**config.mk**
```make
export PLATFORM = ihp-sg13g2
export DESIGN_NAME = rr_mux_arb
export DESIGN_NICKNAME = d
export VERILOG_FILES = /design/src/rtl/rr_mux_pkg.sv /design/src/rtl/rr_mux_arb_grant.sv /design/src/rtl/rr_mux_arb.sv
export SDC_FILE = /design/constraint.sdc
export NUM_CORES = 1
export LEC_CHECK = 0
export ABC_AREA = 1
export BUFFER_PORTS_ARGS = -buffer_cell sg13g2_buf_4
export CORE_AREA = 30 30 153 156
export DETAILED_ROUTE_END_ITERATION = 7
export DIE_AREA = 0 0 183 186
export PLACE_DENSITY = 0.76
export RECOVER_POWER = 100
export SETUP_SLACK_MARGIN = 0.05
export SLEW_MARGIN = 15
export SYNTH_ARGS = -nofsm -noshare
export SYNTH_HDL_FRONTEND = slang
export SYNTH_SLANG_ARGS = --single-unit
```
**constraint.sdc**
```tcl
create_clock -name clk -period 2.84 [get_ports clk]
set_input_delay 0.852 -clock clk [delete_from_list [all_inputs] [get_ports clk]]
set_output_delay 0.852 -clock clk [all_outputs]
set_load 0.05 [all_outputs]
```
**src/rtl/rr_mux_pkg.sv**
```systemverilog
// rr_mux_pkg: shared mode constants and width helper for the round-robin mux arbiter.
package rr_mux_pkg;
  localparam logic MODE_SEL = 1'b0;
  localparam logic MODE_RR  = 1'b1;
  function automatic int clog2(input int n);
    int r;
    r = 1;
    for (int i = 1; i < 32; i++) if ((1 << i) < n) r = i + 1;
    return r;
  endfunction
endpackage

```
**src/rtl/rr_mux_arb_grant.sv**
```systemverilog
// rr_grant: rotating-priority encoder, searching from last+1 upward with wrap.
module rr_grant
  import rr_mux_pkg::*;
#(
  parameter int NCH = 8,
  localparam int SELW = clog2(NCH)
) (
  input  logic [NCH-1:0]  req,
  input  logic [SELW-1:0] last,
  output logic [SELW-1:0] grant,
  output logic            gvalid
);
  int start;
  logic [2*NCH-1:0] dbl;
  logic [NCH-1:0] rot;
  always_comb begin
    start = (int'(last) + 1) % NCH;
    dbl = {req, req} >> start;
    rot = dbl[NCH-1:0];
    gvalid = |req;
    grant = '0;
    for (int i = NCH - 1; i >= 0; i--) if (rot[i]) grant = SELW'((start + i) % NCH);
  end
endmodule

```
**src/rtl/rr_mux_arb.sv**
```systemverilog
// rr_mux_arb: NCH-channel mux with explicit-select or round-robin arbitration into a registered valid/ready output.
module rr_mux_arb
  import rr_mux_pkg::*;
#(
  parameter int NCH = 8,
  parameter int W = 8,
  localparam int SELW = clog2(NCH)
) (
  input  logic              clk,
  input  logic              rst,
  input  logic              mode,
  input  logic [SELW-1:0]   sel,
  input  logic [NCH-1:0]    in_valid,
  input  logic [NCH*W-1:0]  in_data,
  output logic [NCH-1:0]    in_ready,
  output logic              out_valid,
  output logic [W-1:0]      out_data,
  output logic [SELW-1:0]   out_ch,
  input  logic              out_ready
);
  logic out_valid_q, out_valid_d;
  logic [W-1:0] out_data_q, out_data_d;
  logic [SELW-1:0] out_ch_q, out_ch_d, last_q, last_d;
  logic [SELW-1:0] rr_gnt, grant;
  logic rr_gvalid, sel_ok, gvalid, load, xfer;
  rr_grant #(.NCH(NCH)) u_grant (
    .req(in_valid),
    .last(last_q),
    .grant(rr_gnt),
    .gvalid(rr_gvalid)
  );
  always_comb begin
    load = !out_valid_q || out_ready;
    // shifting a 1 past NCH yields zero, so out-of-range sel never grants
    sel_ok = (int'(sel) < NCH) && |(in_valid & (NCH'(1) << sel));
    grant = (mode == MODE_RR) ? rr_gnt : sel;
    gvalid = (mode == MODE_RR) ? rr_gvalid : sel_ok;
    in_ready = (!rst && load && gvalid) ? (NCH'(1) << grant) : '0;
    xfer = |(in_valid & in_ready);
    out_valid_d = load ? xfer : out_valid_q;
    out_data_d = xfer ? in_data[int'(grant) * W +: W] : out_data_q;
    out_ch_d = xfer ? grant : out_ch_q;
    last_d = (xfer && mode == MODE_RR) ? grant : last_q;
  end
  always_ff @(posedge clk) begin
    if (rst) begin
      out_valid_q <= 1'b0;
      out_data_q <= '0;
      out_ch_q <= '0;
      last_q <= SELW'(NCH - 1);
    end else begin
      out_valid_q <= out_valid_d;
      out_data_q <= out_data_d;
      out_ch_q <= out_ch_d;
      last_q <= last_d;
    end
  end
  assign out_valid = out_valid_q;
  assign out_data = out_data_q;
  assign out_ch = out_ch_q;
endmodule

```
==> flow_summary.toml, run 1 <==
[sta]
fin_crit_sh = 1.136
rsz0062_at_grt = "yes"
slew_viol_final = 0
tightest_slew_ns = 0.2516
fin_crit_ns = 3.226
relSlewSlack = 0.8996
fin_setup_tns_ns = -3.812
setup_viol = 40
clock_skew_ns = 0.006289
worst_hold_slack_ns = 0.2829
drv_fanout = 0
hold_violations = 0
setup_ws_ns = -0.3860
clock.fmax_mhz = 310.0

[placed_design]
place_ws_ns = -0.4172
io_buffers = 156
place_congestion = 0.5653
dpl.hpwl_um = 17700

[finish]
mostFrequentLayoutCells = "buf_1 (124), buf_4 (117), nand3_1 (73)"
layout_commonest_cell = "buf_1"
drive_gt1_frac = 0.3312
antenna_cells = 0
area_delta_synth_final_pct = 51.80
nets = 904

[grt]
antenna_found_initial = 0
grt_pass1_wl_um = 30870
grt_max_degree = 9
grt_overflow = 0
grt_pass1_vias = 4275
track_usage = 0.08114

[logic_synthesis]
yosys_warnings = 1
synth_cell_type_count = 34
synthesis.area_um2 = 6617
synth_seq_area_share = 0.3332
syn_inst = 498
postSynthAreaPerCell_um2 = 13.29
synth-seq-cells = 45

[worst_setup_path]
rr_endpoint = "last_q[31]"
critPathMaxStageDelay_ns = 0.18
cp_num_buf_inv = 5
cp_max_fo = 4
critical_path_required_ns = 1.99
startpoint = "sel[16]"
crit_chain = "buf_4, nor4_2, nand2_2, nor4_2, nor2b_2, nand3_1, nand2_1, a21oi_1, nand4_1, nand3_1, inv_1, nor2b_2, buf_2, nand2_2, inv_4, buf_8"
critPathCapture = "in_ready[7]"
cp_data_arrival_time_ns = 2.37
cp-end-kind = "primary output"
slowest_stage = "nor2b_2"
r2r-start = "last_q[0]"
path_class = "in2out"
cp_top_family = "simple AND/OR/NAND/NOR gates"
ff2ff_path_depth = 29
reg2reg_slack_ns = 0.08
cp.depth = 16
start_kind = "input port"

[route]
initialDrtViolationCount = 291
wirelength_um = 21150
vias = 4370
post-route-drc-count = 0
postRouteAntennaNets = 0
routedWlPerCell_um = 26.53
first_pass_iters = 4
via_per_inst = 5.483

[die]
die_w_um = 183
start_util = 0.4334
dieArea_um2 = 34040
ios = 157
fp.dieH_um = 186
tap_cells = 0
rows = 33
core-area_um2 = 15270

[clocking]
root_buffer = "buf_4"
cts_max_level = 3
clkSinkCount = 45
clk_pin_slew_ns = 0.04
clk_path_buf_depth = 2
clock_latency_ns = 0.23
cts-hold-fix-buffers = 0
numCtsBuffers = 9
cts_tree = "built"

[flow_run]
maxCapViolCount = 0

[status]
status = "finished, violations left"
violations = "setup timing"

[hold_path]
min_path_type = "reg2reg"

[pwr]
powerDensity_nw_per_um2 = 156.1
finalPower_mw = 1.567
p_leak_nw = 404.7
ir_drop_v = 0.001600
==> cells in the mapped netlist <==
| cell | count | area, µm² |
|---|---|---|
| nand2_1 | 94 | 682.2 |
| nand3_1 | 73 | 662.3 |
| dfrbpq_1 | 45 | 2204 |
| o21ai_1 | 42 | 381.0 |
| nand2b_1 | 33 | 299.4 |
| nor2_1 | 33 | 239.5 |
| and3_1 | 30 | 381.0 |
| nand2_2 | 25 | 272.2 |
| inv_1 | 21 | 114.3 |
| a21oi_1 | 17 | 154.2 |
| a21oi_2 | 10 | 145.2 |
| buf_1 | 9 | 65.32 |
| nor4_1 | 9 | 97.98 |
| buf_2 | 8 | 72.58 |
| buf_16 | 6 | 272.2 |
| buf_8 | 6 | 141.5 |
| nor2_2 | 6 | 65.32 |
| nor2b_1 | 6 | 54.43 |
| inv_2 | 5 | 36.29 |
| nand4_1 | 3 | 32.66 |
| buf_4 | 2 | 29.03 |
| nor2b_2 | 2 | 25.40 |
| nor3_2 | 2 | 32.66 |
| and2_1 | 1 | 9.072 |
| and4_1 | 1 | 14.52 |
| inv_16 | 1 | 34.47 |
| inv_4 | 1 | 10.89 |
| nand2b_2 | 1 | 14.52 |
| nand3b_1 | 1 | 12.70 |
| nor3_1 | 1 | 9.072 |
| or4_1 | 1 | 14.52 |
| tiehi | 1 | 7.258 |
| xnor2_1 | 1 | 14.52 |
| xor2_1 | 1 | 14.52 |
==> worst min path at each step <==
stage,endpoint,depth (start not counted),startpoint,slack (ns)
final,out_ch[8],1,out_ch[8],0.28
after CTS,out_ch[13],1,out_ch[13],0.29
after floorplan,last_q[31],1,last_q[31],0.29
after global placement,out_ch[10],1,out_ch[10],0.28
after detailed placement,out_ch[11],1,out_ch[11],0.28
after global routing,out_ch[8],1,out_ch[8],0.29
==> area by class of cell <==
type / count / area (µm²)
fill: 794 / 5224
multi-input combinational: 393 / 3837
timing repair buffer: 274 / 3291
sequential: 45 / 2206
tie: 45 / 326.6
inverter: 28 / 235.9
clock buffer: 9 / 130.6
clock inverter: 3 / 16.33
==> sequential cells by signal, summed over array words and instances (netlist names) <==
register   cells
out_data       8
last_q         4
out_valid      1
out_ch        32
==> stage by stage <==
step                      std cells  area (µm²)  utilization
after floorplan                 542        7054            -
after CTS                       789       10010       0.6557
after global routing            797       10040       0.6579
final                           797       10040       0.6579
after detailed placement        759        9531       0.6242
after global placement          759        9531       0.6242
==> power by group <==
part	internal (mW)	total [mW]	switching, mW
Combinational	0.213	0.450	0.237
Sequential	0.856	0.860	0.00340
Clock	0.120	0.258	0.138
==> what timing repair did <==
action,in CTS,in global routing
resized for setup,29,50
setup buffers,19,22
endpoints found under the setup margin,13,53
cloned,0,0
pin swaps,14,19
==> cells by family (layout without fill, tap and decap cells) <==
family          count (synthesis)  after routing  synth area share
simple gates                  322            322            0.4412
other cells                     1             45          0.001097
compound gates                 69             69            0.1028
buf+inv                        59            314            0.1174
xor+xnor                        2              2          0.004387
flops                          45             45            0.3332
==> per-layer routing <==
metal / part of all wire / routed length [µm] / global-route usage
Metal2: 0.60 / 12760 / 0.2402
Metal3: 0.34 / 7243 / 0.1002
Metal4: 0.054 / 1142 / 0.001854
Metal5: 0.00019 / 4 / 0
Power figures use the tool's default switching activity.
==> run 2, diff against run 1 <==
--- a/config.mk
+++ b/config.mk
@@ -5,12 +5,12 @@
 export SDC_FILE = /design/constraint.sdc
 export NUM_CORES = 1
 export LEC_CHECK = 0
-export ABC_AREA = 1
 export BUFFER_PORTS_ARGS = -buffer_cell sg13g2_buf_4
-export CORE_AREA = 30 30 153 156
+export CORE_AREA = 30 30 152 155
+export CTS_CLUSTER_DIAMETER = 200
 export DETAILED_ROUTE_END_ITERATION = 7
-export DIE_AREA = 0 0 183 186
-export PLACE_DENSITY = 0.76
+export DIE_AREA = 0 0 182 185
+export PLACE_DENSITY = 0.77
 export RECOVER_POWER = 100
 export SETUP_SLACK_MARGIN = 0.05
 export SLEW_MARGIN = 15
==> run 2 against run 1 <==
The flow still finishes with violations (setup timing). Non-clock buffer count is 6 higher. Worst setup slack worse by 0.020 ns. Utilization is 0.51 points higher. Highest routed layer is now Metal4. Clock power hardly changed. Clock-buffer cell count stayed put. Clock skew is 0.0040 ns lower. Combinational power grew to 3.2 times the previous value.
==> flow_summary.toml, run 2 <==
[status]
status = "finished, violations left"
violations = "setup timing"

[pwr]
p_sw_frac = 0.3218
ir_drop_v = 0.004905
p_int_mw = 1.793
power.share.clock = 0.097
p_comb_frac = 0.548
p_leak_nw = 402.6
finalPower_mw = 2.645
powerDensity_nw_per_um2 = 263.4
p_sw_mw = 0.8511
power_frac_seq = 0.355

[route]
wirelength_um = 20850
first_pass_iters = 5
post-route-drc-count = 0
routed-wl-metal3_um = 7080
postRouteAntennaNets = 0
wl_metal4_um = 881
vias = 4076
routedWlPerCell_um = 29.78
initialDrtViolationCount = 287
via_per_inst = 5.823
wl_metal2_um = 12890

[logic_synthesis]
synth-seq-cells = 45
synthesis.area_um2 = 6555
yosys_warnings = 1
synth_cell_type_count = 34
yosys-top-cells-area = "dfrbpq_1 (34%), mux2_1 (14%), and2_1 (6.0%), mux4_1 (5.8%), a21o_1 (3.9%)"
synth_top_area_share = 0.3363
synth_seq_area_share = 0.3363
yosysTopAreaCell = "dfrbpq_1"
yosysMostFrequentCell = "mux2_1"
synth_ff_type = "dfrbpq_1"
postSynthAreaPerCell_um2 = 16.39
synth_common_cells = "mux2_1 (49), dfrbpq_1 (45), and2_1 (43)"
syn_inst = 400

[die]
rows = 33
tap_cells = 0
die_w_um = 182
start_util = 0.4327
fp.dieH_um = 185
ios = 157
dieArea_um2 = 33670
core-area_um2 = 15150

[worst_setup_path]
start_kind = "input port"
critical_path_required_ns = 1.99
cp_max_fo = 5
cp-end-kind = "primary output"
cp_data_arrival_time_ns = 2.39
path_class = "in2out"

[sta]
worst_hold_slack_ns = 0.2731
slew_viol_final = 0
hold_violations = 0
setup_viol = 8
rsz0062_at_grt = "yes"
setup_ws_ns = -0.4061
tightest_slew_ns = 0.4422
fin_crit_ns = 3.246
drv_fanout = 0
clock.fmax_mhz = 308.1
fin_crit_sh = 1.143
relSlewSlack = 0.8236
clock_skew_ns = 0.002275

[grt]
grt_pass1_vias = 4100
track_usage = 0.07991
antenna_found_initial = 0
grt_overflow = 0
grt_max_degree = 9
grt_pass1_wl_um = 30370

[clocking]
clkSinkCount = 45
clk_pin_slew_ns = 0.04
clk_path_buf_depth = 2
numCtsBuffers = 9
cts_max_level = 3
clock_latency_ns = 0.23
root_buffer = "buf_4"
cts_tree = "built"

[placed_design]
placed_cell_area_um2 = 9665
dp.cells = 670
dpl.hpwl_um = 17860
place_ws_ns = -0.5105
io_buffers = 156
place_congestion = 0.5578

[finish]
seqCellArea_um2 = 2205
mostFrequentLayoutCells = "buf_1 (138), buf_4 (114), mux2_1 (48)"
stdcell_count = 700
largest_reg_flops = 32
antenna_cells = 0
layout_commonest_cell = "buf_1"
area_delta_synth_final_pct = 53.20
fin_area_um2 = 10040
drive_gt1_frac = 0.2786
nFillCells = 758
nets = 807
multi_input_area_um2 = 3993

[hold_path]
min_path_type = "reg2reg"

[flow_run]
maxCapViolCount = 0
[run 2: cell count changes after synthesis, moves of 27 or more]
cell and delta:
nand2_1 -82, nand3_1 -61, mux2_1 +49, and2_1 +42, and3_1 -30, nand2b_1 -27
[run 2: logic make-up (layout without fill, tap and decap cells)]
group | after synthesis | count (layout) | share of synthesized area
xor gates and xnor gates | 4 | 4 | 0.008857
muxes | 59 | 59 | 0.1938
other | 1 | 45 | 0.001107
DFF | 45 | 45 | 0.3363
and+or+nand+nor | 176 | 176 | 0.2632
buffers and inverters | 43 | 299 | 0.07667
AOI/OAI and AO/OA | 72 | 72 | 0.1201
[run 2: worst paths after layout]
| kind | start | to | cells after the start | slack [ns] |
|---|---|---|---|---|
| hold reg to reg | out_ch[10] | out_ch[10] | 1 | 0.27 |
| hold / removal | out_ch[10] | out_ch[10] | 1 | 0.27 |
| setup / recovery | in_valid[2] | in_ready[5] | 13 | -0.41 |
| setup reg to reg | last_q[0] | out_data[0] | 15 | 0.17 |
[run 2: final cells by class]
| cell class | count | share of cell area |
|---|---|---|
| clock inverters | 3 | 0.001626 |
| flip-flops and latches | 45 | 0.2195 |
| multi-input cells | 311 | 0.3977 |
| repair buffers | 280 | 0.3319 |
| inverters | 7 | 0.003794 |
| clock buffers | 9 | 0.01301 |
| tie cells | 45 | 0.03252 |
[run 2: power by group through the flow]
stage	sequential [mW]	combinational, mW	clock, mW
floorplan	1.01	0.887	0
global placement	0.952	1.33	0
detailed placement	0.954	1.35	0
CTS	0.943	1.42	0.262
global route	0.942	1.55	0.291
finish	0.939	1.45	0.256
[run 2: through the flow]
step                      utilization  TNS (ns)
after CTS                      0.6727    -2.760
after global placement         0.6380    -5.009
after detailed placement       0.6380    -5.815
after global routing           0.6630    -4.611
after floorplan                     -    -2.733
final                          0.6630    -2.957
[run 2: timing repair]
action,in CTS,in global routing
hold buffers,0,0
setup endpoints to repair,16,40
gates resized for setup,33,18
setup buffers,23,6
pin swaps,19,16
[run 2: routing by layer]
| layer | vias to the layer above | global-route usage | share of wire |
|---|---|---|---|
| Metal1 | 2061 | - | - |
| Metal2 | 1899 | 0.2363 | 0.62 |
| Metal3 | 116 | 0.1004 | 0.34 |
| Metal4 | 0 | 0 | 0.042 |
| Metal5 | - | 0 | 0 |
[run 2: worst max-delay path: stages]
cell      delay, ns
buf_4          0.08
nand3b_1       0.09
nand2_1        0.15
nor3_2         0.13
buf_1          0.11
nor3_1         0.05
a21o_1         0.12
a22oi_1        0.08
and4_1         0.18
o21ai_1        0.11
or2_2          0.21
nor3_2         0.11
buf_8          0.12
==> run 3, diff against run 2 <==
--- a/config.mk
+++ b/config.mk
@@ -6,11 +6,11 @@
 export NUM_CORES = 1
 export LEC_CHECK = 0
 export BUFFER_PORTS_ARGS = -buffer_cell sg13g2_buf_4
-export CORE_AREA = 30 30 152 155
+export CORE_AREA = 30 30 142 145
 export CTS_CLUSTER_DIAMETER = 200
 export DETAILED_ROUTE_END_ITERATION = 7
-export DIE_AREA = 0 0 182 185
-export PLACE_DENSITY = 0.77
+export DIE_AREA = 0 0 172 175
+export PLACE_DENSITY = 0.86
 export RECOVER_POWER = 100
 export SETUP_SLACK_MARGIN = 0.05
 export SLEW_MARGIN = 15
==> constraint.sdc (replaced) <==
create_clock -name clk -period 4.1 [get_ports clk]
set_input_delay 1.23 -clock clk [delete_from_list [all_inputs] [get_ports clk]]
set_output_delay 1.23 -clock clk [all_outputs]
set_load 0.05 [all_outputs]
==> run 3 against run 2 <==
Critical path type unchanged. Via count down 1.2%. Combinational power down 37%. Register-to-register slack better by 0.47 ns. The flow now finishes without violations. Utilization up 7.8 points. Clock skew up 0.0020 ns. Die area down 11%.
==> flow_summary.toml, run 3 (synthesized netlist as in run 2, its figures left out) <==
[sta]
clock.fmax_mhz = 245.7
drv_fanout = 0
slew_viol_final = 0
hold_violations = 0
relSlewSlack = 0.8277
setup_viol = 0
tightest_slew_ns = 0.4319
clock_skew_ns = 0.004281
fin_setup_tns_ns = 0
rsz0062_at_grt = "yes"
worst_hold_slack_ns = 0.2721
fin_crit_ns = 4.069
fin_crit_sh = 0.9925

[grt]
grt_use_metal3 = 0.1110
metal2_usage = 0.2490
metal4_usage = 0
grt_max_degree = 9
grt_pass1_vias = 3857
grt_pass1_wl_um = 28760
grt_overflow = 0
track_usage = 0.08658
antenna_found_initial = 0
top_usage_layer = "Metal2"

[finish]
final_core_util = 0.7405
drive_gt1_frac = 0.2527
nets = 756
area_delta_synth_final_pct = 42.65
mostFrequentLayoutCells = "buf_4 (111), buf_1 (109), mux2_1 (47)"
layout_commonest_cell = "buf_4"
largest_reg_flops = 32
antenna_cells = 0

[route]
wirelength_um = 20420
vias = 4027
postRouteAntennaNets = 0
post-route-drc-count = 0
first_pass_iters = 4
initialDrtViolationCount = 264
via_per_inst = 6.205
routedWlPerCell_um = 31.46

[pwr]
ir_drop_v = 0.003184
power_frac_seq = 0.374
power.share.clock = 0.102
p_sw_frac = 0.3287
p_sw_mw = 0.5713
p_int_mw = 1.166
powerDensity_nw_per_um2 = 185.8
p_leak_nw = 280.1
p_comb_frac = 0.524

[clocking]
numCtsBuffers = 9
root_buffer = "buf_4"
cts_max_level = 3
clock_latency_ns = 0.23
cts_tree = "built"
clk_path_buf_depth = 2
clk_pin_slew_ns = 0.04
clkSinkCount = 45
cts-hold-fix-buffers = 0

[worst_setup_path]
cp-end-kind = "primary output"
start_kind = "input port"
cp_data_arrival_time_ns = 2.84
critical_path_required_ns = 2.87
cp_max_fo = 6
path_class = "in2out"

[hold_path]
min_path_type = "reg2reg"

[status]
status = "finished, final reports clean"

[die]
dieArea_um2 = 30100
tap_cells = 0
core-area_um2 = 12630
start_util = 0.5191
rows = 30
ios = 157
die_w_um = 172
fp.dieH_um = 175

[flow_run]
maxCapViolCount = 0

[placed_design]
place_congestion = 0.5375
dpl.hpwl_um = 17260
io_buffers = 156
run 3: per-layer routing:
| layer | routed length, µm | up-vias |
|---|---|---|
| Metal2 | 12260 | 1874 |
| Metal3 | 7095 | 199 |
| Metal4 | 1061 | 0 |
| Metal1 | - | 1954 |
| Metal5 | 0 | - |
run 3: repair_timing:
action / 4_1_cts / 5_1_grt
setup buffers: 5 / 26
resized for setup: 1 / 33
endpoints found under the setup margin: 4 / 8
pin swaps: 2 / 26
run 3: power by group through the flow:
stage | logic, mW | clock network (mW) | registers, mW
2_1_floorplan | 0.610 | 0 | 0.702
3_3_place_gp | 0.837 | 0 | 0.659
3_5_place_dp | 0.852 | 0 | 0.659
4_1_cts | 0.861 | 0.183 | 0.652
5_1_grt | 0.963 | 0.198 | 0.652
6_report | 0.910 | 0.178 | 0.650
run 3: critical path: stages:
cell,delay [ns]
buf_4,0.07
nand3b_1,0.11
o21ai_1,0.10
nor3_2,0.13
mux2_2,0.18
nor4_1,0.19
nand4_1,0.17
and4_1,0.14
o21ai_1,0.07
nand2b_1,0.15
buf_2,0.12
nor2_2,0.07
buf_8,0.10
run 3: stage by stage:
step / instance area (µm²) / std cells / power (mW) / setup WS (ns)
after floorplan: 6964 / 444 / 1.312 / 0.04969
after global placement: 9056 / 606 / 1.496 / 0.03416
after detailed placement: 9056 / 606 / 1.512 / 0.01235
after CTS: 9243 / 623 / 1.695 / 0.05336
after global routing: 9351 / 649 / 1.813 / -0.03523
final: 9351 / 649 / 1.738 / 0.03071
run 3: worst paths after layout:
check | slack, ns | endpoint | from | cells after the start
worst max-delay path | 0.03 | in_ready[2] | in_valid[5] | 13
worst min-delay path | 0.27 | out_ch[14] | out_ch[14] | 1
worst max register to register | 0.64 | out_data[2] | last_q[2] | 17
worst min register to register | 0.27 | out_ch[14] | out_ch[14] | 1
run 3: final cells by class:
type	instances	area (µm²)
flip-flops and latches	45	2205
clock inverters	3	16.33
clock buffers	9	130.6
multi-input cells	311	3946
fillers	574	3277
tie cells	45	326.6
repair buffers	229	2689
inverters	7	38.10
